### src/rtl/vectored_interrupt_controller_if.sv
// Handshake between the interrupt controller and the hazard control unit.
// The controller drives the request side; the hazard unit drives state, ack and return.
interface vectored_interrupt_controller_if #(
  parameter int ADDR_W  = 14,
  parameter int ID_W    = 3,
  parameter int STATE_W = 4
);
  logic [STATE_W-1:0] hazard_unit_state;
  logic               int_ack;
  logic               int_ret;
  logic               interrupt;
  logic [ADDR_W-1:0]  int_vec_addr;
  logic [ID_W-1:0]    int_id;
  logic               in_service;

  modport master (
    input  hazard_unit_state, int_ack, int_ret,
    output interrupt, int_vec_addr, int_id, in_service
  );

  modport slave (
    output hazard_unit_state, int_ack, int_ret,
    input  interrupt, int_vec_addr, int_id, in_service
  );
endinterface

### src/rtl/vectored_interrupt_controller.sv
// Multi-channel vectored interrupt controller: per-channel edge/level latching, masking,
// fixed-priority arbitration and a request/ack/return handshake toward the hazard unit.
module vectored_interrupt_controller #(
  parameter int                 NUM_IRQ         = 8,
  parameter int                 ADDR_W          = 14,
  parameter logic [ADDR_W-1:0]  VEC_BASE        = 14'h0010,
  parameter int                 VEC_STRIDE_LOG2 = 2,
  parameter int                 STATE_W         = 4,
  parameter logic [STATE_W-1:0] ACCEPT_STATE    = 4'h0
) (
  input  logic                clock,
  input  logic                reset,
  input  logic [NUM_IRQ-1:0]  irq_in,
  input  logic [NUM_IRQ-1:0]  irq_mask_en,
  input  logic [NUM_IRQ-1:0]  irq_edge_mode,
  input  logic                global_en,
  input  logic [NUM_IRQ-1:0]  sw_clear,
  output logic [NUM_IRQ-1:0]  pending,
  vectored_interrupt_controller_if.master hz
);
  localparam int ID_W = (NUM_IRQ > 1) ? $clog2(NUM_IRQ) : 1;

  typedef enum logic [1:0] {IDLE, REQ, SERVICE} state_t;

  state_t             state;
  state_t             state_next;
  logic [NUM_IRQ-1:0] irq_prev;
  logic [NUM_IRQ-1:0] pending_next;
  logic [NUM_IRQ-1:0] eligible;
  logic [ID_W-1:0]    sel_id;
  logic [ADDR_W-1:0]  sel_vec;
  logic               ack_fire;

  assign ack_fire = (state == REQ) && hz.int_ack;
  assign eligible = global_en ? (pending & irq_mask_en) : '0;

  // Edge channels: a new rise beats any clear arriving in the same cycle.
  always_comb begin
    pending_next = '0;
    for (int i = 0; i < NUM_IRQ; i++) begin
      if (irq_edge_mode[i])
        pending_next[i] = (irq_in[i] & ~irq_prev[i]) |
                          (pending[i] & ~(sw_clear[i] | (ack_fire && (hz.int_id == ID_W'(i)))));
      else
        pending_next[i] = irq_in[i];
    end
  end

  always_comb begin
    sel_id = '0;
    for (int i = NUM_IRQ - 1; i >= 0; i--) begin
      if (eligible[i]) sel_id = ID_W'(i);
    end
    sel_vec = VEC_BASE + (ADDR_W'(sel_id) << VEC_STRIDE_LOG2);
  end

  always_ff @(posedge clock) begin
    if (reset) begin
      irq_prev <= '0;
      pending  <= '0;
    end else begin
      irq_prev <= irq_in;
      pending  <= pending_next;
    end
  end

  always_ff @(posedge clock) begin
    if (reset) state <= IDLE;
    else       state <= state_next;
  end

  // A raised request is committed: only int_ack can retire it.
  always_comb begin
    state_next = state;
    case (state)
      IDLE:    if ((|eligible) && (hz.hazard_unit_state == ACCEPT_STATE)) state_next = REQ;
      REQ:     if (hz.int_ack) state_next = SERVICE;
      SERVICE: if (hz.int_ret) state_next = IDLE;
      default: state_next = IDLE;
    endcase
  end

  always_ff @(posedge clock) begin
    if (reset) begin
      hz.int_id       <= '0;
      hz.int_vec_addr <= VEC_BASE;
    end else if ((state == IDLE) && (state_next == REQ)) begin
      hz.int_id       <= sel_id;
      hz.int_vec_addr <= sel_vec;
    end
  end

  always_comb begin
    hz.interrupt  = (state == REQ);
    hz.in_service = (state == SERVICE);
  end
endmodule

### src/flat_wrapper.sv
// flat-port wrapper written by rule: the top's interface ports become plain ports
module vectored_interrupt_controller_flat 
#(
  parameter int                 NUM_IRQ         = 8,
  parameter int                 ADDR_W          = 14,
  parameter logic [ADDR_W-1:0]  VEC_BASE        = 14'h0010,
  parameter int                 VEC_STRIDE_LOG2 = 2,
  parameter int                 STATE_W         = 4,
  parameter logic [STATE_W-1:0] ACCEPT_STATE    = 4'h0
)
  (clock, reset, irq_in, irq_mask_en, irq_edge_mode, global_en, sw_clear, pending, hz_hazard_unit_state, hz_int_ack, hz_int_ret, hz_interrupt, hz_int_vec_addr, hz_int_id, hz_in_service);
  vectored_interrupt_controller_if #(.ADDR_W(ADDR_W), .ID_W(3), .STATE_W(STATE_W)) hz_i ();
  input  logic clock;
  input  logic reset;
  input  logic [NUM_IRQ-1:0] irq_in;
  input  logic [NUM_IRQ-1:0] irq_mask_en;
  input  logic [NUM_IRQ-1:0] irq_edge_mode;
  input  logic global_en;
  input  logic [NUM_IRQ-1:0] sw_clear;
  output logic [NUM_IRQ-1:0] pending;
  input wire logic [$bits(hz_i.hazard_unit_state)-1:0] hz_hazard_unit_state;
  input wire logic [$bits(hz_i.int_ack)-1:0] hz_int_ack;
  input wire logic [$bits(hz_i.int_ret)-1:0] hz_int_ret;
  output wire logic [$bits(hz_i.interrupt)-1:0] hz_interrupt;
  output wire logic [$bits(hz_i.int_vec_addr)-1:0] hz_int_vec_addr;
  output wire logic [$bits(hz_i.int_id)-1:0] hz_int_id;
  output wire logic [$bits(hz_i.in_service)-1:0] hz_in_service;
  assign hz_i.hazard_unit_state = hz_hazard_unit_state;
  assign hz_i.int_ack = hz_int_ack;
  assign hz_i.int_ret = hz_int_ret;
  assign hz_interrupt = hz_i.interrupt;
  assign hz_int_vec_addr = hz_i.int_vec_addr;
  assign hz_int_id = hz_i.int_id;
  assign hz_in_service = hz_i.in_service;
  vectored_interrupt_controller #(.NUM_IRQ(NUM_IRQ), .ADDR_W(ADDR_W), .VEC_BASE(VEC_BASE), .VEC_STRIDE_LOG2(VEC_STRIDE_LOG2), .STATE_W(STATE_W), .ACCEPT_STATE(ACCEPT_STATE)) u_core (.clock(clock), .reset(reset), .irq_in(irq_in), .irq_mask_en(irq_mask_en), .irq_edge_mode(irq_edge_mode), .global_en(global_en), .sw_clear(sw_clear), .pending(pending), .hz(hz_i));
endmodule
### config.mk
export PLATFORM = asap7
export DESIGN_NAME = vectored_interrupt_controller_flat
export DESIGN_NICKNAME = d
export VERILOG_FILES = /design/src/rtl/vectored_interrupt_controller_if.sv /design/src/rtl/vectored_interrupt_controller.sv /design/src/flat_wrapper.sv
export SDC_FILE = /design/constraint.sdc
export NUM_CORES = 1
export LEC_CHECK = 0
export BUFFER_PORTS_ARGS = -buffer_cell BUFx2_ASAP7_75t_R
export CORE_MARGIN = 1.2
export CORE_UTILIZATION = 47
export CORNER = BC
export DETAILED_ROUTE_END_ITERATION = 12
export PLACE_DENSITY_LB_ADDON = 0.1
export SLEW_MARGIN = 10
export SYNTH_ARGS = -nofsm -noshare
export SYNTH_HDL_FRONTEND = slang
export SYNTH_SLANG_ARGS = --single-unit
### constraint.sdc
# times in ps, capacitances in fF
create_clock -name clock -period 200 [get_ports clock]
set_clock_uncertainty 15 [all_clocks]
set_input_delay 10 -clock clock [delete_from_list [all_inputs] [get_ports clock]]
set_output_delay 10 -clock clock [all_outputs]
set_load 0.5 [all_outputs]
Word-level counts from Yosys, hierarchy flattened

Cells that the tools add are included.

Flip-flop bits (word level): 35
Bits of input ports: 41
Word-level logic and storage cells: 101

Equality and inequality tests: 10
Bitwise gates (word level): 49
Muxes and demuxes: 21
$add $sub $neg: 1
Reductions and logical operators: 15

Operator list:

| operator            | count |
|---|---|
| $mux 3              | 8 |
| $and 1x1->1         | 16 |
| $not 1->1           | 16 |
| $or 1x1->1          | 16 |
| $eq 3x3->1 const B  | 4 |
| $logic_and 1x1->1   | 11 |
| $and 8x8->8         | 1 |
| $mux 1              | 8 |
| $mux 8              | 1 |
| $reduce_or 8->1     | 1 |
| $add 5x5->6 const A | 1 |
| $eq 3x2->1 const B  | 2 |
| $mux 2              | 3 |
| $pmux 2 s3          | 1 |
| $eq 2x1->1 const B  | 2 |
| $logic_not 4->1     | 1 |
| $eq 3x1->1 const B  | 1 |
| $logic_not 3->1     | 1 |
| $eq 2x2->1 const B  | 1 |
| $logic_not 2->1     | 1 |

Logic depth before layout (Yosys ltp)

Gate-level depths: netlist of the first run.

Word-level depth: 11
Gate-level depth with buffers: 6
Depth with buffers taken out: 5

Worst setup path after synthesis of the first run

No wires, ideal clock.

Path kind: register to register
Start point: register u_core.pending[1]
End point: register u_core.state[0]
Library setup time: 10.1 ps
Path buffers: 0
Data required time: 174.9 ps
Period minus slack after synthesis: 177.2 ps
Path slack: 22.8 ps
Cell stages (with the launch flop): 6
Data arrival time: 152.1 ps
Cell sequence: DFFHQNx1 > INVx4 > AO22x2 > OR4x1 > AO32x1 > OA211x2

Cells in the longest elaborated chain, start to end: 6

RTL lines:

| item                   | line                                | text |
|---|---|---|
| start, declared        | vectored_interrupt_controller.sv:18 | `output logic [NUM_IRQ-1:0] pending,` |
| start signal, assigned | vectored_interrupt_controller.sv:63 | `pending <= pending_next;` |
| $and 8x8->8            | vectored_interrupt_controller.sv:35 | `assign eligible = global_en ? (pending & irq_mask_en) : '0;` |
| $mux 8                 | vectored_interrupt_controller.sv:35 |  |
| $reduce_or 8->1        | vectored_interrupt_controller.sv:76 | `IDLE: if ((\|eligible) && (hz.hazard_unit_state == ACCEPT_STATE)) state_next = REQ;` |
| $logic_and 1x1->1      | vectored_interrupt_controller.sv:76 |  |
| $mux 2                 | vectored_interrupt_controller.sv:76 |  |
| $pmux 2 s3             | vectored_interrupt_controller.sv:75 | `case (state)` |
| end signal, assigned   | vectored_interrupt_controller.sv:69 | `else state <= state_next;` |
| end, declared          | vectored_interrupt_controller.sv:25 | `state_t state;` |

Every way passes these cells.
A chain may end at the register's enable or synchronous reset.

Worst setup path in the final report of the first run

Start point: register u_core.state[0]
End point: register u_core.pending[2]

Cells in the longest elaborated chain, start to end: 8

RTL lines:

| item              | line                                | text |
|---|---|---|
| $eq 2x1->1        | vectored_interrupt_controller.sv:34 | `assign ack_fire = (state == REQ) && hz.int_ack;` |
| $logic_and 1x1->1 | vectored_interrupt_controller.sv:34 |  |
| $logic_and 1x1->1 | vectored_interrupt_controller.sv:43 | `(pending[i] & ~(sw_clear[i] \| (ack_fire && (hz.int_id == ID_W'(i)))));` |
| $or 1x1->1        | vectored_interrupt_controller.sv:43 |  |
| $not 1->1         | vectored_interrupt_controller.sv:43 |  |
| $and 1x1->1       | vectored_interrupt_controller.sv:43 |  |
| $or 1x1->1        | vectored_interrupt_controller.sv:42 | `pending_next[i] = (irq_in[i] & ~irq_prev[i]) \|` |
| $mux 1            | vectored_interrupt_controller.sv:41 | `if (irq_edge_mode[i])` |

Every way passes these cells.

==> flow_summary.html, run 1 <==
<table>
<tr><th>Metric</th><th>Value</th></tr>
<tr><th colspan="2">Run status</th></tr>
<tr><td>Outcome</td><td>complete, no violations</td></tr>
<tr><th colspan="2">Detailed routing</th></tr>
<tr><td>Detailed router's first-iteration violation count</td><td>32</td></tr>
<tr><td>ANT nets after route</td><td>0</td></tr>
<tr><td>M2 Wirelength</td><td>134 µm</td></tr>
<tr><td>Via count</td><td>1,779</td></tr>
<tr><td>DRC Markers</td><td>0</td></tr>
<tr><td>Average wire per cell in the routed design</td><td>1.47 µm</td></tr>
<tr><td>Routed length on M4</td><td>51 µm</td></tr>
<tr><td>Drt first pass iters</td><td>4</td></tr>
<tr><td>Routed via count divided by cell count</td><td>5.54</td></tr>
<tr><td>Final wirelength</td><td>471 µm</td></tr>
<tr><td>M3 WL</td><td>236 µm</td></tr>
<tr><th colspan="2">Setup path</th></tr>
<tr><td>Critical path's slowest cell</td><td>DFFHQNx1_ASAP7_75t_R</td></tr>
<tr><td>Kind of start point of the critical path</td><td>flip-flop</td></tr>
<tr><td>Critical path cell sequence</td><td>INVx1 -&gt; AND4x1 -&gt; AND3x1 -&gt; OR5x1 -&gt; BUFx2 -&gt; NAND2x1</td></tr>
<tr><td>Worst Path Buf+Inv</td><td>2</td></tr>
<tr><td>Data arrival, critical path</td><td>200 ps</td></tr>
<tr><td>Crit path max-delay family</td><td>simple AND/OR/NAND/NOR gates</td></tr>
<tr><td>End of the worst register-to-register path</td><td>u_core.pending[2]</td></tr>
<tr><td>Largest stage delay, worst path</td><td>48 ps</td></tr>
<tr><td>Critical path class</td><td>flip-flop to flip-flop</td></tr>
<tr><td>CP Depth</td><td>6</td></tr>
<tr><td>Data required time of the worst path</td><td>212 ps</td></tr>
<tr><td>Reg-to-reg critical path startpoint</td><td>u_core.state[0]</td></tr>
<tr><td>Critical path fanouts, max</td><td>5</td></tr>
<tr><td>Number of cells traversed by the worst register-to-register path</td><td>6</td></tr>
<tr><td>Crit path capture type</td><td>flip-flop</td></tr>
<tr><td>Internal reg-to-reg setup slack</td><td>12 ps</td></tr>
<tr><th colspan="2">Die</th></tr>
<tr><td>Count of pins on the block boundary</td><td>68</td></tr>
<tr><td>Die Ht</td><td>8.51 µm</td></tr>
<tr><td>Die width</td><td>8.51 µm</td></tr>
<tr><td>Core Region</td><td>35.9 µm²</td></tr>
<tr><td>Site Rows</td><td>22</td></tr>
<tr><td>DIE AREA</td><td>72.4 µm²</td></tr>
<tr><td>Starting density of the core</td><td>48.8%</td></tr>
<tr><th colspan="2">Synth</th></tr>
<tr><td>Number of synthesized register bits</td><td>22</td></tr>
<tr><td>Avg Cell Area, Syn</td><td>0.115 µm²</td></tr>
<tr><td>Synthesized area</td><td>17.5 µm²</td></tr>
<tr><td>Number of standard cells after synthesis</td><td>152</td></tr>
<tr><td>Part of the Yosys area used for sequential elements</td><td>36.6%</td></tr>
<tr><td>Post-synthesis cell type with the largest combined area</td><td>DFFHQNx1_ASAP7_75t_R</td></tr>
<tr><td>Yosys warning count</td><td>1</td></tr>
<tr><td>Count of unique library cells instantiated by Yosys</td><td>26</td></tr>
<tr><td>Share of the synthesized area in the top cell type</td><td>36.6%</td></tr>
<tr><td>Synth top area cells</td><td>DFFHQNx1_ASAP7_75t_R 37%, BUFx2_ASAP7_75t_R 7.1%, AND2x2_ASAP7_75t_R 6.5%, OA21x2_ASAP7_75t_R 5.8%, INVx1_ASAP7_75t_R 5.5%</td></tr>
<tr><th colspan="2">Clock tree</th></tr>
<tr><td>Clock buffer depth</td><td>2</td></tr>
<tr><td>Depth of the CTS H-tree</td><td>1</td></tr>
<tr><td>Post-CTS Setup Inserts</td><td>0</td></tr>
<tr><td>Number of clock sinks</td><td>22</td></tr>
<tr><td>Clk root buf</td><td>BUFx2_ASAP7_75t_R</td></tr>
<tr><td>Clock latency on the worst-skew pair</td><td>35 ps</td></tr>
<tr><td>Clock tree from TritonCTS</td><td>done</td></tr>
<tr><td>CTS clock-pin slew for the worst setup and hold paths</td><td>27 ps</td></tr>
<tr><td>Num CTS Buffers</td><td>3</td></tr>
<tr><th colspan="2">Global route</th></tr>
<tr><td>GR Util All Layers</td><td>8.43%</td></tr>
<tr><td>Vias in the first global route</td><td>1,874</td></tr>
<tr><td>Gr ovfl total</td><td>0</td></tr>
<tr><td>Routing usage on M3</td><td>18.7%</td></tr>
<tr><td>Maximum number of pins on one net before global-route repair</td><td>14</td></tr>
<tr><td>Layer carrying the most global-route usage</td><td>M3</td></tr>
<tr><td>Grt M4 use</td><td>3.96%</td></tr>
<tr><td>Global-route M2 utilization</td><td>13.6%</td></tr>
<tr><td>First-pass GRT wire length</td><td>756 µm</td></tr>
<tr><th colspan="2">STA</th></tr>
<tr><td>Fin crit period</td><td>188 ps</td></tr>
<tr><td>Total negative slack for setup checks</td><td>0 ps</td></tr>
<tr><td>Count of final hold-check violations</td><td>0</td></tr>
<tr><td>Count of endpoints failing setup in the final report</td><td>0</td></tr>
<tr><td>Least-Margin Pin Slew</td><td>66.6 ps</td></tr>
<tr><td>Final period utilization</td><td>94.0%</td></tr>
<tr><td>Max frequency</td><td>5.32 GHz</td></tr>
<tr><td>Number of slew-limit violations in the final report</td><td>0</td></tr>
<tr><td>Worst hold slack after final layout</td><td>0.530 ps</td></tr>
<tr><td>Relative slew margins</td><td>79.2%</td></tr>
<tr><td>Setup repair after global routing missed its margin</td><td>no</td></tr>
<tr><th colspan="2">Cells and area</th></tr>
<tr><td>Relative area change from synthesis to final layout</td><td>57.9%</td></tr>
<tr><td>FF/Latch Area</td><td>6.42 µm²</td></tr>
<tr><td>Share of post-route cells with drive strength above 1</td><td>62.5%</td></tr>
<tr><td>Number of antenna diodes</td><td>0</td></tr>
<tr><td>Top library cells by usage in the layout, fill and taps aside</td><td>132 x BUFx2_ASAP7_75t_R, 22 x INVx1_ASAP7_75t_R, 22 x DFFHQNx1_ASAP7_75t_R, 13 x AND2x2_ASAP7_75t_R</td></tr>
<tr><td>Leading cell type in the layout, fill and taps excluded</td><td>BUFx2_ASAP7_75t_R</td></tr>
<tr><td>Fillers</td><td>189</td></tr>
<tr><td>Footprint of the multi-input gates</td><td>8.35 µm²</td></tr>
<tr><td>Non-filler cells in the finished layout</td><td>321</td></tr>
<tr><td>Total Nets Final</td><td>320</td></tr>
<tr><th colspan="2">Worst hold path</th></tr>
<tr><td>Launch point of the worst hold path</td><td>irq_edge_mode[4]</td></tr>
<tr><td>Number of cells on the worst hold path</td><td>6</td></tr>
<tr><td>Worst min-delay path endpoint</td><td>u_core.pending[4]</td></tr>
<tr><td>Class of the tightest hold or removal check</td><td>primary input to flip-flop</td></tr>
<tr><th colspan="2">Power and ir drop</th></tr>
<tr><td>Worst-case vdd ir drop</td><td>0.00396 V</td></tr>
<tr><td>Power density relative to cell area</td><td>12,400 nW/µm²</td></tr>
<tr><td>P_leak</td><td>0.0168 µW</td></tr>
<tr><th colspan="2">Placed design</th></tr>
<tr><td>HPWL after detailed placement</td><td>346 µm</td></tr>
<tr><td>RD Place Congestion</td><td>0.512</td></tr>
<tr><td>Cell count after placement</td><td>246</td></tr>
<tr><td>Input/output buffers</td><td>57</td></tr>
<tr><th colspan="2">Run</th></tr>
<tr><td>Number of max-cap violations</td><td>0</td></tr>
</table>
[worst max-delay path by stage]
stage,startpoint,endpoint
detailed placement,u_core.pending[1],u_core.hz.int_id[1]
global route,u_core.state[0],u_core.pending[2]
finish,u_core.state[0],u_core.pending[2]
global placement,u_core.pending[1],u_core.state[0]
floorplan,u_core.pending[1],u_core.state[0]
CTS,u_core.state[0],u_core.pending[2]
[state kept, by name (all words and copies together), names as in the netlist]
signal / cells
u_core.irq_prev: 8
u_core.pending: 8
u_core.hz.int_id: 3
u_core.state: 2
u_core.hz.int_vec_addr: 1
[cell usage after synthesis]
cell                  number
OR2x2_ASAP7_75t_R          2
INVx4_ASAP7_75t_R          1
NOR2x1_ASAP7_75t_R         4
OAI21x1_ASAP7_75t_R        2
AOI21x1_ASAP7_75t_R        4
NAND2x1_ASAP7_75t_R        9
OA211x2_ASAP7_75t_R        4
AO32x1_ASAP7_75t_R         4
NOR3x1_ASAP7_75t_R         1
DFFHQNx1_ASAP7_75t_R      22
OR3x1_ASAP7_75t_R          2
AO22x1_ASAP7_75t_R         2
INVx2_ASAP7_75t_R          6
AND3x1_ASAP7_75t_R         5
OR5x1_ASAP7_75t_R          3
AND4x1_ASAP7_75t_R         5
BUFx2_ASAP7_75t_R         17
OA21x2_ASAP7_75t_R        10
AO22x2_ASAP7_75t_R         2
AO222x2_ASAP7_75t_R        1
AND2x2_ASAP7_75t_R        13
TIELOx1_ASAP7_75t_R        1
AO21x1_ASAP7_75t_R         2
INVx3_ASAP7_75t_R          1
INVx1_ASAP7_75t_R         22
OR4x1_ASAP7_75t_R          7
[report_power, final]
part,internal (µW),switching (µW)
registers,171,4.80
clock network,20.6,49.5
logic,58.0,37.7
[worst register-to-register path: cells and delay by family (launching register included)]
| family | cells | stage delay, ps |
|---|---|---|
| and+or+nand+nor | 4 | 84 |
| buffers and inverters | 2 | 34 |
| DFF | 1 | 48 |
[final cells by class]
class | instances | area share, %
clock buffers | 3 | 0.790
multi-input cells | 82 | 30.2
flip-flops and latches | 22 | 23.2
well taps | 44 | 4.64
inverters | 30 | 5.32
tie cells | 10 | 1.58
repair buffers | 130 | 34.3
[timing repair]
item	in CTS	in global routing
gates resized for setup	0	0
endpoints found under the hold margin	21	0
hold buffers	72	0
[stage by stage]
stage / setup slack [ps] / power, µW / cell area [µm²] / utilization [%]
final: 11.9 / 342 / 27.7 / 77.0
after global routing: 5.01 / 352 / 27.7 / 77.0
after CTS: 12.5 / 342 / 27.7 / 77.0
after detailed placement: 15.9 / 249 / 22.2 / 61.8
after global placement: 19.5 / 248 / 22.2 / 61.8
after floorplan: 22.8 / 226 / 17.9 / -
[logic make-up after synthesis]
| family | after synthesis | synth area share [%] |
|---|---|---|
| DFF | 22 | 36.6 |
| other | 1 | 0.250 |
| and+or+nand+nor | 51 | 27.4 |
| buffers and inverters | 47 | 15.5 |
| AOI/OAI and AO/OA | 31 | 20.3 |
[routing by layer]
layer	vias up	part of all wire (%)
M5	0	11
M2	861	28
M7	-	0
M6	0	0
M4	52	11
M1	739	-
M3	127	50
(Power assumes the default switching activity.)
==> run 2, diff against run 1 <==
==> constraint.sdc (replaced) <==
# times in ps, capacitances in fF
create_clock -name clock -period 200 [get_ports clock]
set_clock_uncertainty 15 [all_clocks]
set_input_delay 40 -clock clock [delete_from_list [all_inputs] [get_ports clock]]
set_output_delay 40 -clock clock [all_outputs]
set_load 0.5 [all_outputs]
==> run 2 against run 1 <==
Hold slack gained 2.7 ps; global-route usage shrank 1.4 points; routed wire length shrank 15%; final area shrank 16%; utilization shrank 12 points; sequential share of layout area grew 4.5 points; cell count shrank 19%; register-to-register slack gained 7 ps; first-iteration DRC count shrank 94%; count of clock-buffer cells in the layout grew 1; setup slack lost 2.4 ps; flip-flop and latch count is the same; critical endpoint is now hz_interrupt; highest routed layer unchanged.
==> flow_summary.html, run 2 (synthesized netlist as in run 1, its figures left out) <==
<table>
<tr><th>Metric</th><th>Value</th></tr>
<tr><th colspan="2">Run status</th></tr>
<tr><td>Outcome</td><td>complete, no violations</td></tr>
<tr><th colspan="2">STA</th></tr>
<tr><td>Setup repair after global routing missed its margin</td><td>no</td></tr>
<tr><td>Fin crit period</td><td>191 ps</td></tr>
<tr><td>Final period utilization</td><td>95.3%</td></tr>
<tr><td>Least-Margin Pin Slew</td><td>64.4 ps</td></tr>
<tr><td>Relative slew margins</td><td>79.9%</td></tr>
<tr><td>Count of final hold-check violations</td><td>0</td></tr>
<tr><td>Least setup slack across all paths after layout</td><td>9.49 ps</td></tr>
<tr><td>Count of endpoints failing setup in the final report</td><td>0</td></tr>
<tr><td>Max frequency</td><td>5.25 GHz</td></tr>
<tr><td>Total negative slack for setup checks</td><td>0 ps</td></tr>
<tr><td>Number of slew-limit violations in the final report</td><td>0</td></tr>
<tr><th colspan="2">Die</th></tr>
<tr><td>Die width</td><td>8.51 µm</td></tr>
<tr><td>Site Rows</td><td>22</td></tr>
<tr><td>Count of pins on the block boundary</td><td>68</td></tr>
<tr><td>Core Region</td><td>35.9 µm²</td></tr>
<tr><td>Starting density of the core</td><td>48.8%</td></tr>
<tr><td>DIE AREA</td><td>72.4 µm²</td></tr>
<tr><td>Die Ht</td><td>8.51 µm</td></tr>
<tr><th colspan="2">Cells and area</th></tr>
<tr><td>Relative area change from synthesis to final layout</td><td>32.4%</td></tr>
<tr><td>Top library cells by usage in the layout, fill and taps aside</td><td>68 x BUFx2_ASAP7_75t_R, 22 x INVx1_ASAP7_75t_R, 22 x DFFHQNx1_ASAP7_75t_R, 13 x AND2x2_ASAP7_75t_R</td></tr>
<tr><td>Leading cell type in the layout, fill and taps excluded</td><td>BUFx2_ASAP7_75t_R</td></tr>
<tr><td>Number of antenna diodes</td><td>0</td></tr>
<tr><td>Share of post-route cells with drive strength above 1</td><td>51.6%</td></tr>
<tr><td>Biggest registers after layout</td><td>u_core.irq_prev x8, u_core.pending x8, u_core.hz.int_id x3</td></tr>
<tr><td>Total Nets Final</td><td>257</td></tr>
<tr><td>Core occupancy in the finished layout</td><td>64.6%</td></tr>
<tr><th colspan="2">Global route</th></tr>
<tr><td>GR Util All Layers</td><td>6.98%</td></tr>
<tr><td>Gr ovfl total</td><td>0</td></tr>
<tr><td>Maximum number of pins on one net before global-route repair</td><td>14</td></tr>
<tr><td>Vias in the first global route</td><td>1,575</td></tr>
<tr><td>First-pass GRT wire length</td><td>633 µm</td></tr>
<tr><th colspan="2">Setup path</th></tr>
<tr><td>Number of cells traversed by the worst register-to-register path</td><td>5</td></tr>
<tr><td>Reg-to-reg critical path startpoint</td><td>u_core.pending[1]</td></tr>
<tr><td>Data arrival, critical path</td><td>136 ps</td></tr>
<tr><td>End of the worst register-to-register path</td><td>u_core.state[0]</td></tr>
<tr><td>Largest stage delay, worst path</td><td>48 ps</td></tr>
<tr><td>Critical path cell sequence</td><td>INVx1 -&gt; AND2x2 -&gt; BUFx2</td></tr>
<tr><td>Data required time of the worst path</td><td>145 ps</td></tr>
<tr><td>Crit path capture type</td><td>primary output</td></tr>
<tr><td>Critical path fanouts, max</td><td>5</td></tr>
<tr><td>Internal reg-to-reg setup slack</td><td>19 ps</td></tr>
<tr><td>Critical path class</td><td>flip-flop to primary output</td></tr>
<tr><td>Crit. Startpoint</td><td>u_core.state[0]</td></tr>
<tr><td>End point of the critical path</td><td>hz_interrupt</td></tr>
<tr><td>Critical path's slowest cell</td><td>DFFHQNx1_ASAP7_75t_R</td></tr>
<tr><td>Kind of start point of the critical path</td><td>flip-flop</td></tr>
<tr><th colspan="2">Placed design</th></tr>
<tr><td>Placement Setup Slack</td><td>13.6 ps</td></tr>
<tr><td>HPWL after detailed placement</td><td>347 µm</td></tr>
<tr><td>RD Place Congestion</td><td>0.513</td></tr>
<tr><td>Input/output buffers</td><td>57</td></tr>
<tr><th colspan="2">Detailed routing</th></tr>
<tr><td>Detailed router's first-iteration violation count</td><td>2</td></tr>
<tr><td>DRC Markers</td><td>0</td></tr>
<tr><td>Via count</td><td>1,496</td></tr>
<tr><td>Routed via count divided by cell count</td><td>5.78</td></tr>
<tr><td>Final wirelength</td><td>402 µm</td></tr>
<tr><td>Drt first pass iters</td><td>2</td></tr>
<tr><td>Average wire per cell in the routed design</td><td>1.55 µm</td></tr>
<tr><td>ANT nets after route</td><td>0</td></tr>
<tr><th colspan="2">Clock tree</th></tr>
<tr><td>Clock tree from TritonCTS</td><td>done</td></tr>
<tr><td>Num CTS Buffers</td><td>3</td></tr>
<tr><td>CTS clock-pin slew for the worst setup and hold paths</td><td>28 ps</td></tr>
<tr><td>Clk root buf</td><td>BUFx2_ASAP7_75t_R</td></tr>
<tr><td>Number of clock sinks</td><td>22</td></tr>
<tr><td>Depth of the CTS H-tree</td><td>1</td></tr>
<tr><td>Clock buffer depth</td><td>2</td></tr>
<tr><td>Post_cts resized</td><td>0</td></tr>
<tr><td>Clock latency on the worst-skew pair</td><td>36 ps</td></tr>
<tr><th colspan="2">Power and ir drop</th></tr>
<tr><td>P_leak</td><td>0.0136 µW</td></tr>
<tr><td>Power density relative to cell area</td><td>14,400 nW/µm²</td></tr>
<tr><td>Worst-case vdd ir drop</td><td>0.00441 V</td></tr>
<tr><td>PnR Total Power</td><td>333 µW</td></tr>
<tr><th colspan="2">Run</th></tr>
<tr><td>Number of max-cap violations</td><td>0</td></tr>
<tr><th colspan="2">Worst hold path</th></tr>
<tr><td>Class of the tightest hold or removal check</td><td>primary input to flip-flop</td></tr>
<tr><td>Number of cells on the worst hold path</td><td>3</td></tr>
</table>
[run 2: changes by cell type in the layout (fill, tap and decap cells not counted)]
| cell | previous run | this run |
|---|---|---|
| BUFx4f_ASAP7_75t_R | 0 | 1 |
| BUFx2_ASAP7_75t_R | 132 | 68 |
| BUFx3_ASAP7_75t_R | 1 | 2 |
[run 2: worst min path at each step]
stage | startpoint | to | slack, ps
2_1_floorplan | u_core.hz.int_vec_addr[4] | u_core.hz.int_vec_addr[4] | 19
3_3_place_gp | u_core.hz.int_vec_addr[4] | u_core.hz.int_vec_addr[4] | 20
3_5_place_dp | u_core.hz.int_vec_addr[4] | u_core.hz.int_vec_addr[4] | 20
4_1_cts | irq_in[4] | u_core.irq_prev[4] | 0.2
5_1_grt | sw_clear[4] | u_core.pending[4] | 2
6_report | sw_clear[4] | u_core.pending[4] | 3
[run 2: area by class of cell]
type	count	area (µm²)
clock buffers	4	0.335
multi-input cells	82	8.35
repair buffers	67	4.91
flip-flops and latches	22	6.42
tie cells	10	0.437
inverters	30	1.47
well taps	44	1.28
fillers	215	12.7
[run 2: per-stage QoR]
step / cell area (µm²) / std cells / hold slack (ps)
floorplan: 17.9 / 161 / 19.1
global placement: 22.3 / 247 / 20.0
detailed placement: 22.3 / 247 / 20.0
CTS: 22.9 / 255 / 0.166
global route: 23.2 / 259 / 2.17
finish: 23.2 / 259 / 3.28
[run 2: routing by layer]
metal / vias to the layer above / GRT usage (%) / routed length, µm / part of all wire (%)
M2: 743 / 11.5 / 123 / 31
M7: - / 0 / 0 / 0
M3: 91 / 14.8 / 192 / 48
M5: 0 / 4.89 / 51 / 13
M4: 48 / 3.02 / 34 / 8.5
M6: 0 / 0 / 0 / 0
M1: 614 / - / - / -
[run 2: critical path: cells and delay by family, from the launching register on]
kind / cells / cell delay, ps
buffers and inverters: 2 / 33
AND/OR/NAND/NOR: 1 / 19
flip-flops: 1 / 48
[run 2: power breakdown]
part           leakage (µW)  switching [µW]  internal, µW
clock              0.000217            53.7          32.5
combinational       0.00986            31.0          39.8
sequential          0.00350            4.78           171
total                0.0136            89.5           244
[run 2: repair_timing]
action	4_1_cts	5_1_grt
hold buffers	4	4
hold endpoints to repair	4	4
setup buffers	0	0
==> run 3, diff against run 2 <==
ABC_AREA = 1   (was not set)
CORE_UTILIZATION = 48   (was 47)
SLEW_MARGIN = not set   (was 10)
==> run 3 against run 2 <==
Non-clock buffer count is 2 higher; routed wire length is 2.5% lower; hold slack better by 0.73 ps; final area is 7.0% higher; synthesized cell count is 7.9% higher; register-to-register slack better by 2 ps; setup slack better by 1.8 ps.
==> flow_summary.html, run 3 <==
<table>
<tr><th>Metric</th><th>Value</th></tr>
<tr><th colspan="2">Clock tree</th></tr>
<tr><td>CTS clock-pin slew for the worst setup and hold paths</td><td>28 ps</td></tr>
<tr><td>Depth of the CTS H-tree</td><td>1</td></tr>
<tr><td>Num CTS Buffers</td><td>3</td></tr>
<tr><td>Clock latency on the worst-skew pair</td><td>35 ps</td></tr>
<tr><td>Number of clock sinks</td><td>22</td></tr>
<tr><td>Clock tree from TritonCTS</td><td>done</td></tr>
<tr><td>Clk root buf</td><td>BUFx2_ASAP7_75t_R</td></tr>
<tr><td>Clock buffer depth</td><td>2</td></tr>
<tr><td>Post-CTS Setup Inserts</td><td>0</td></tr>
<tr><th colspan="2">Synth</th></tr>
<tr><td>Synthesized area</td><td>18.8 µm²</td></tr>
<tr><td>Number of standard cells after synthesis</td><td>164</td></tr>
<tr><td>Leading cell type by number of instances after synthesis</td><td>INVx1_ASAP7_75t_R</td></tr>
<tr><td>Simple logic cell fraction of the synthesized area</td><td>30.7%</td></tr>
<tr><td>Top cells by count, synth</td><td>23 x INVx1_ASAP7_75t_R, 22 x DFFHQNx1_ASAP7_75t_R, 15 x BUFx2_ASAP7_75t_R</td></tr>
<tr><td>Share of the synthesized netlist area taken by xor and xnor gates</td><td>0%</td></tr>
<tr><td>Number of synthesized register bits</td><td>22</td></tr>
<tr><td>Compound-gate portion of the synthesized area</td><td>19.9%</td></tr>
<tr><td>Top_reg_cell synth</td><td>DFFHQNx1_ASAP7_75t_R</td></tr>
<tr><td>Part of the Yosys area used for sequential elements</td><td>34.1%</td></tr>
<tr><td>Yosys warning count</td><td>1</td></tr>
<tr><td>Synth top area cells</td><td>DFFHQNx1_ASAP7_75t_R 34%, OAI21x1_ASAP7_75t_R 8.7%, AOI21x1_ASAP7_75t_R 6.2%, BUFx2_ASAP7_75t_R 5.8%, NAND2x1_ASAP7_75t_R 5.6%</td></tr>
<tr><td>Count of unique library cells instantiated by Yosys</td><td>22</td></tr>
<tr><td>Post-synthesis cell type with the largest combined area</td><td>DFFHQNx1_ASAP7_75t_R</td></tr>
<tr><td>Proportion of synthesized flip-flops having asynchronous set or reset</td><td>0%</td></tr>
<tr><td>Synthesized-area fraction occupied by adder cells</td><td>0%</td></tr>
<tr><td>Main combinational cell family by area after synthesis</td><td>simple AND/OR/NAND/NOR gates</td></tr>
<tr><td>Share of the synthesized area in the top cell type</td><td>34.1%</td></tr>
<tr><td>Avg Cell Area, Syn</td><td>0.115 µm²</td></tr>
<tr><th colspan="2">Cells and area</th></tr>
<tr><td>Finished layout cell area</td><td>24.8 µm²</td></tr>
<tr><td>Share of post-route cells with drive strength above 1</td><td>45.0%</td></tr>
<tr><td>Top library cells by usage in the layout, fill and taps aside</td><td>68 x BUFx2_ASAP7_75t_R, 23 x INVx1_ASAP7_75t_R, 22 x DFFHQNx1_ASAP7_75t_R, 14 x OAI21x1_ASAP7_75t_R, 12 x NAND2x1_ASAP7_75t_R</td></tr>
<tr><td>Number of antenna diodes</td><td>0</td></tr>
<tr><td>Total Nets Final</td><td>273</td></tr>
<tr><td>Leading cell type in the layout, fill and taps excluded</td><td>BUFx2_ASAP7_75t_R</td></tr>
<tr><td>Core occupancy in the finished layout</td><td>67.4%</td></tr>
<tr><td>Relative area change from synthesis to final layout</td><td>31.9%</td></tr>
<tr><td>Biggest registers after layout</td><td>u_core.irq_prev x8, u_core.pending x8, u_core.hz.int_id x3</td></tr>
<tr><th colspan="2">STA</th></tr>
<tr><td>Number of slew-limit violations in the final report</td><td>0</td></tr>
<tr><td>Relative slew margins</td><td>85.9%</td></tr>
<tr><td>Worst hold slack after final layout</td><td>4.01 ps</td></tr>
<tr><td>Count of final hold-check violations</td><td>0</td></tr>
<tr><td>Setup repair after global routing missed its margin</td><td>no</td></tr>
<tr><td>Least setup slack across all paths after layout</td><td>11.3 ps</td></tr>
<tr><td>Fin crit period</td><td>189 ps</td></tr>
<tr><td>Least-Margin Pin Slew</td><td>45.2 ps</td></tr>
<tr><td>Count of endpoints failing setup in the final report</td><td>0</td></tr>
<tr><td>Max frequency</td><td>5.30 GHz</td></tr>
<tr><td>Final period utilization</td><td>94.3%</td></tr>
<tr><td>Total negative slack for setup checks</td><td>0 ps</td></tr>
<tr><th colspan="2">Placed design</th></tr>
<tr><td>Placement Setup Slack</td><td>11.8 ps</td></tr>
<tr><td>Input/output buffers</td><td>57</td></tr>
<tr><td>RD Place Congestion</td><td>0.497</td></tr>
<tr><td>Area after detailed placement</td><td>23.9 µm²</td></tr>
<tr><td>HPWL after detailed placement</td><td>349 µm</td></tr>
<tr><th colspan="2">Global route</th></tr>
<tr><td>GR Util All Layers</td><td>6.69%</td></tr>
<tr><td>First-pass GRT wire length</td><td>651 µm</td></tr>
<tr><td>Maximum number of pins on one net before global-route repair</td><td>13</td></tr>
<tr><td>Vias in the first global route</td><td>1,583</td></tr>
<tr><td>Gr ovfl total</td><td>0</td></tr>
<tr><th colspan="2">Setup path</th></tr>
<tr><td>Critical path cell sequence</td><td>INVx1 -&gt; BUFx2</td></tr>
<tr><td>Data arrival, critical path</td><td>134 ps</td></tr>
<tr><td>Internal reg-to-reg setup slack</td><td>21 ps</td></tr>
<tr><td>Data required time of the worst path</td><td>145 ps</td></tr>
<tr><td>Largest stage delay, worst path</td><td>50 ps</td></tr>
<tr><td>Critical path fanouts, max</td><td>7</td></tr>
<tr><td>Crit path max-delay family</td><td>flip-flops</td></tr>
<tr><td>Critical path class</td><td>flip-flop to primary output</td></tr>
<tr><td>Kind of start point of the critical path</td><td>flip-flop</td></tr>
<tr><td>Critical path's slowest cell</td><td>DFFHQNx1_ASAP7_75t_R</td></tr>
<tr><td>Worst Path Buf+Inv</td><td>2</td></tr>
<tr><td>Crit path capture type</td><td>primary output</td></tr>
<tr><th colspan="2">Run status</th></tr>
<tr><td>Outcome</td><td>complete, no violations</td></tr>
<tr><th colspan="2">Die</th></tr>
<tr><td>Site Rows</td><td>22</td></tr>
<tr><td>DIE AREA</td><td>75.1 µm²</td></tr>
<tr><td>Die Ht</td><td>8.66 µm</td></tr>
<tr><td>Core Region</td><td>36.9 µm²</td></tr>
<tr><td>Count of pins on the block boundary</td><td>68</td></tr>
<tr><td>Die width</td><td>8.66 µm</td></tr>
<tr><td>Starting density of the core</td><td>51.1%</td></tr>
<tr><th colspan="2">Power and ir drop</th></tr>
<tr><td>Worst-case vdd ir drop</td><td>0.00451 V</td></tr>
<tr><td>Power density relative to cell area</td><td>13,700 nW/µm²</td></tr>
<tr><td>P_leak</td><td>0.0147 µW</td></tr>
<tr><th colspan="2">Run</th></tr>
<tr><td>Number of max-cap violations</td><td>0</td></tr>
<tr><th colspan="2">Detailed routing</th></tr>
<tr><td>Average wire per cell in the routed design</td><td>1.43 µm</td></tr>
<tr><td>ANT nets after route</td><td>0</td></tr>
<tr><td>Final wirelength</td><td>392 µm</td></tr>
<tr><td>Via count</td><td>1,456</td></tr>
<tr><td>Routed length on M4</td><td>43 µm</td></tr>
<tr><td>M3 WL</td><td>174 µm</td></tr>
<tr><td>Detailed router's first-iteration violation count</td><td>21</td></tr>
<tr><td>DRC Markers</td><td>0</td></tr>
<tr><td>Drt first pass iters</td><td>2</td></tr>
<tr><td>Routed via count divided by cell count</td><td>5.29</td></tr>
<tr><td>Highest routed layer</td><td>M5</td></tr>
<tr><td>M2 Wirelength</td><td>137 µm</td></tr>
<tr><th colspan="2">Worst hold path</th></tr>
<tr><td>Class of the tightest hold or removal check</td><td>primary input to flip-flop</td></tr>
</table>
==> run 3: cell count changes after synthesis, moves of 3 or more <==
| cell | before | now |
|---|---|---|
| OAI21x1_ASAP7_75t_R | 2 | 14 |
| NOR2x1_ASAP7_75t_R | 4 | 11 |
| AOI21x1_ASAP7_75t_R | 4 | 10 |
| OA21x2_ASAP7_75t_R | 10 | 5 |
| AND2x2_ASAP7_75t_R | 13 | 9 |
| AO32x1_ASAP7_75t_R | 4 | 0 |
| OA211x2_ASAP7_75t_R | 4 | 0 |
| AO21x1_ASAP7_75t_R | 2 | 5 |
| NAND2x1_ASAP7_75t_R | 9 | 12 |
| NAND3x1_ASAP7_75t_R | 0 | 3 |
| NOR2x2_ASAP7_75t_R | 0 | 3 |
| OR5x1_ASAP7_75t_R | 3 | 0 |
==> run 3: area by class of cell <==
class,count,area (µm²)
Fill cell,237,12.0
Multi-Input combinational cell,92,9.54
Sequential cell,22,6.42
Timing Repair Buffer,69,5.09
Inverter,34,1.75
Tap cell,44,1.28
Tie cell,10,0.437
Clock buffer,4,0.335
==> run 3: worst register-to-register path: stages, from the launching register on <==
cell and delay [ps]:
DFFHQNx1_ASAP7_75t_R 44, INVx3_ASAP7_75t_R 9, NAND2x1_ASAP7_75t_R 12, AOI21x1_ASAP7_75t_R 18
NOR2x2_ASAP7_75t_R 12, AOI21x1_ASAP7_75t_R 19, BUFx3_ASAP7_75t_R 22, OAI21x1_ASAP7_75t_R 9
AOI21x1_ASAP7_75t_R 10
==> run 3: report_power, final <==
group          internal [µW]  leakage, µW  total [µW]  switching [µW]
Clock                   32.5     0.000217        83.6            51.1
Sequential               172      0.00350         177            5.23
Combinational           39.9       0.0110        79.7            39.8
==> run 3: routing by layer <==
metal | vias to the layer above | GRT usage (%)
M7 | - | 0
M5 | 0 | 4.24
M2 | 704 | 12.4
M6 | 0 | 0
M1 | 631 | -
M3 | 82 | 12.8
M4 | 39 | 3.54
==> run 3: final timing paths <==
kind,from,end,cells after the start
min reg2reg,u_core.irq_prev[5],u_core.pending[5],2
max,u_core.hz.int_id[1],hz_int_id[1],2
max reg2reg,u_core.pending[2],u_core.hz.int_id[1],8
min,sw_clear[5],u_core.pending[5],3
==> run 3: kinds of logic (layout without fill, tap and decap cells) <==
| kind of cell | Yosys count | after routing |
|---|---|---|
| simple gates | 58 | 58 |
| buf+inv | 49 | 107 |
| compound gates | 34 | 34 |
| flops | 22 | 22 |
| other cells | 1 | 10 |
==> run 3: timing repair <==
action / CTS / global route
resized for setup: 0 / 0
hold buffers: 6 / 2
hold endpoints to repair: 6 / 2
==> run 3: through the flow <==
stage               total power (µW)  instances
CTS                              341        273
floorplan                        233        173
finish                           341        275
global route                     353        275
detailed placement               260        263
global placement                 259        263
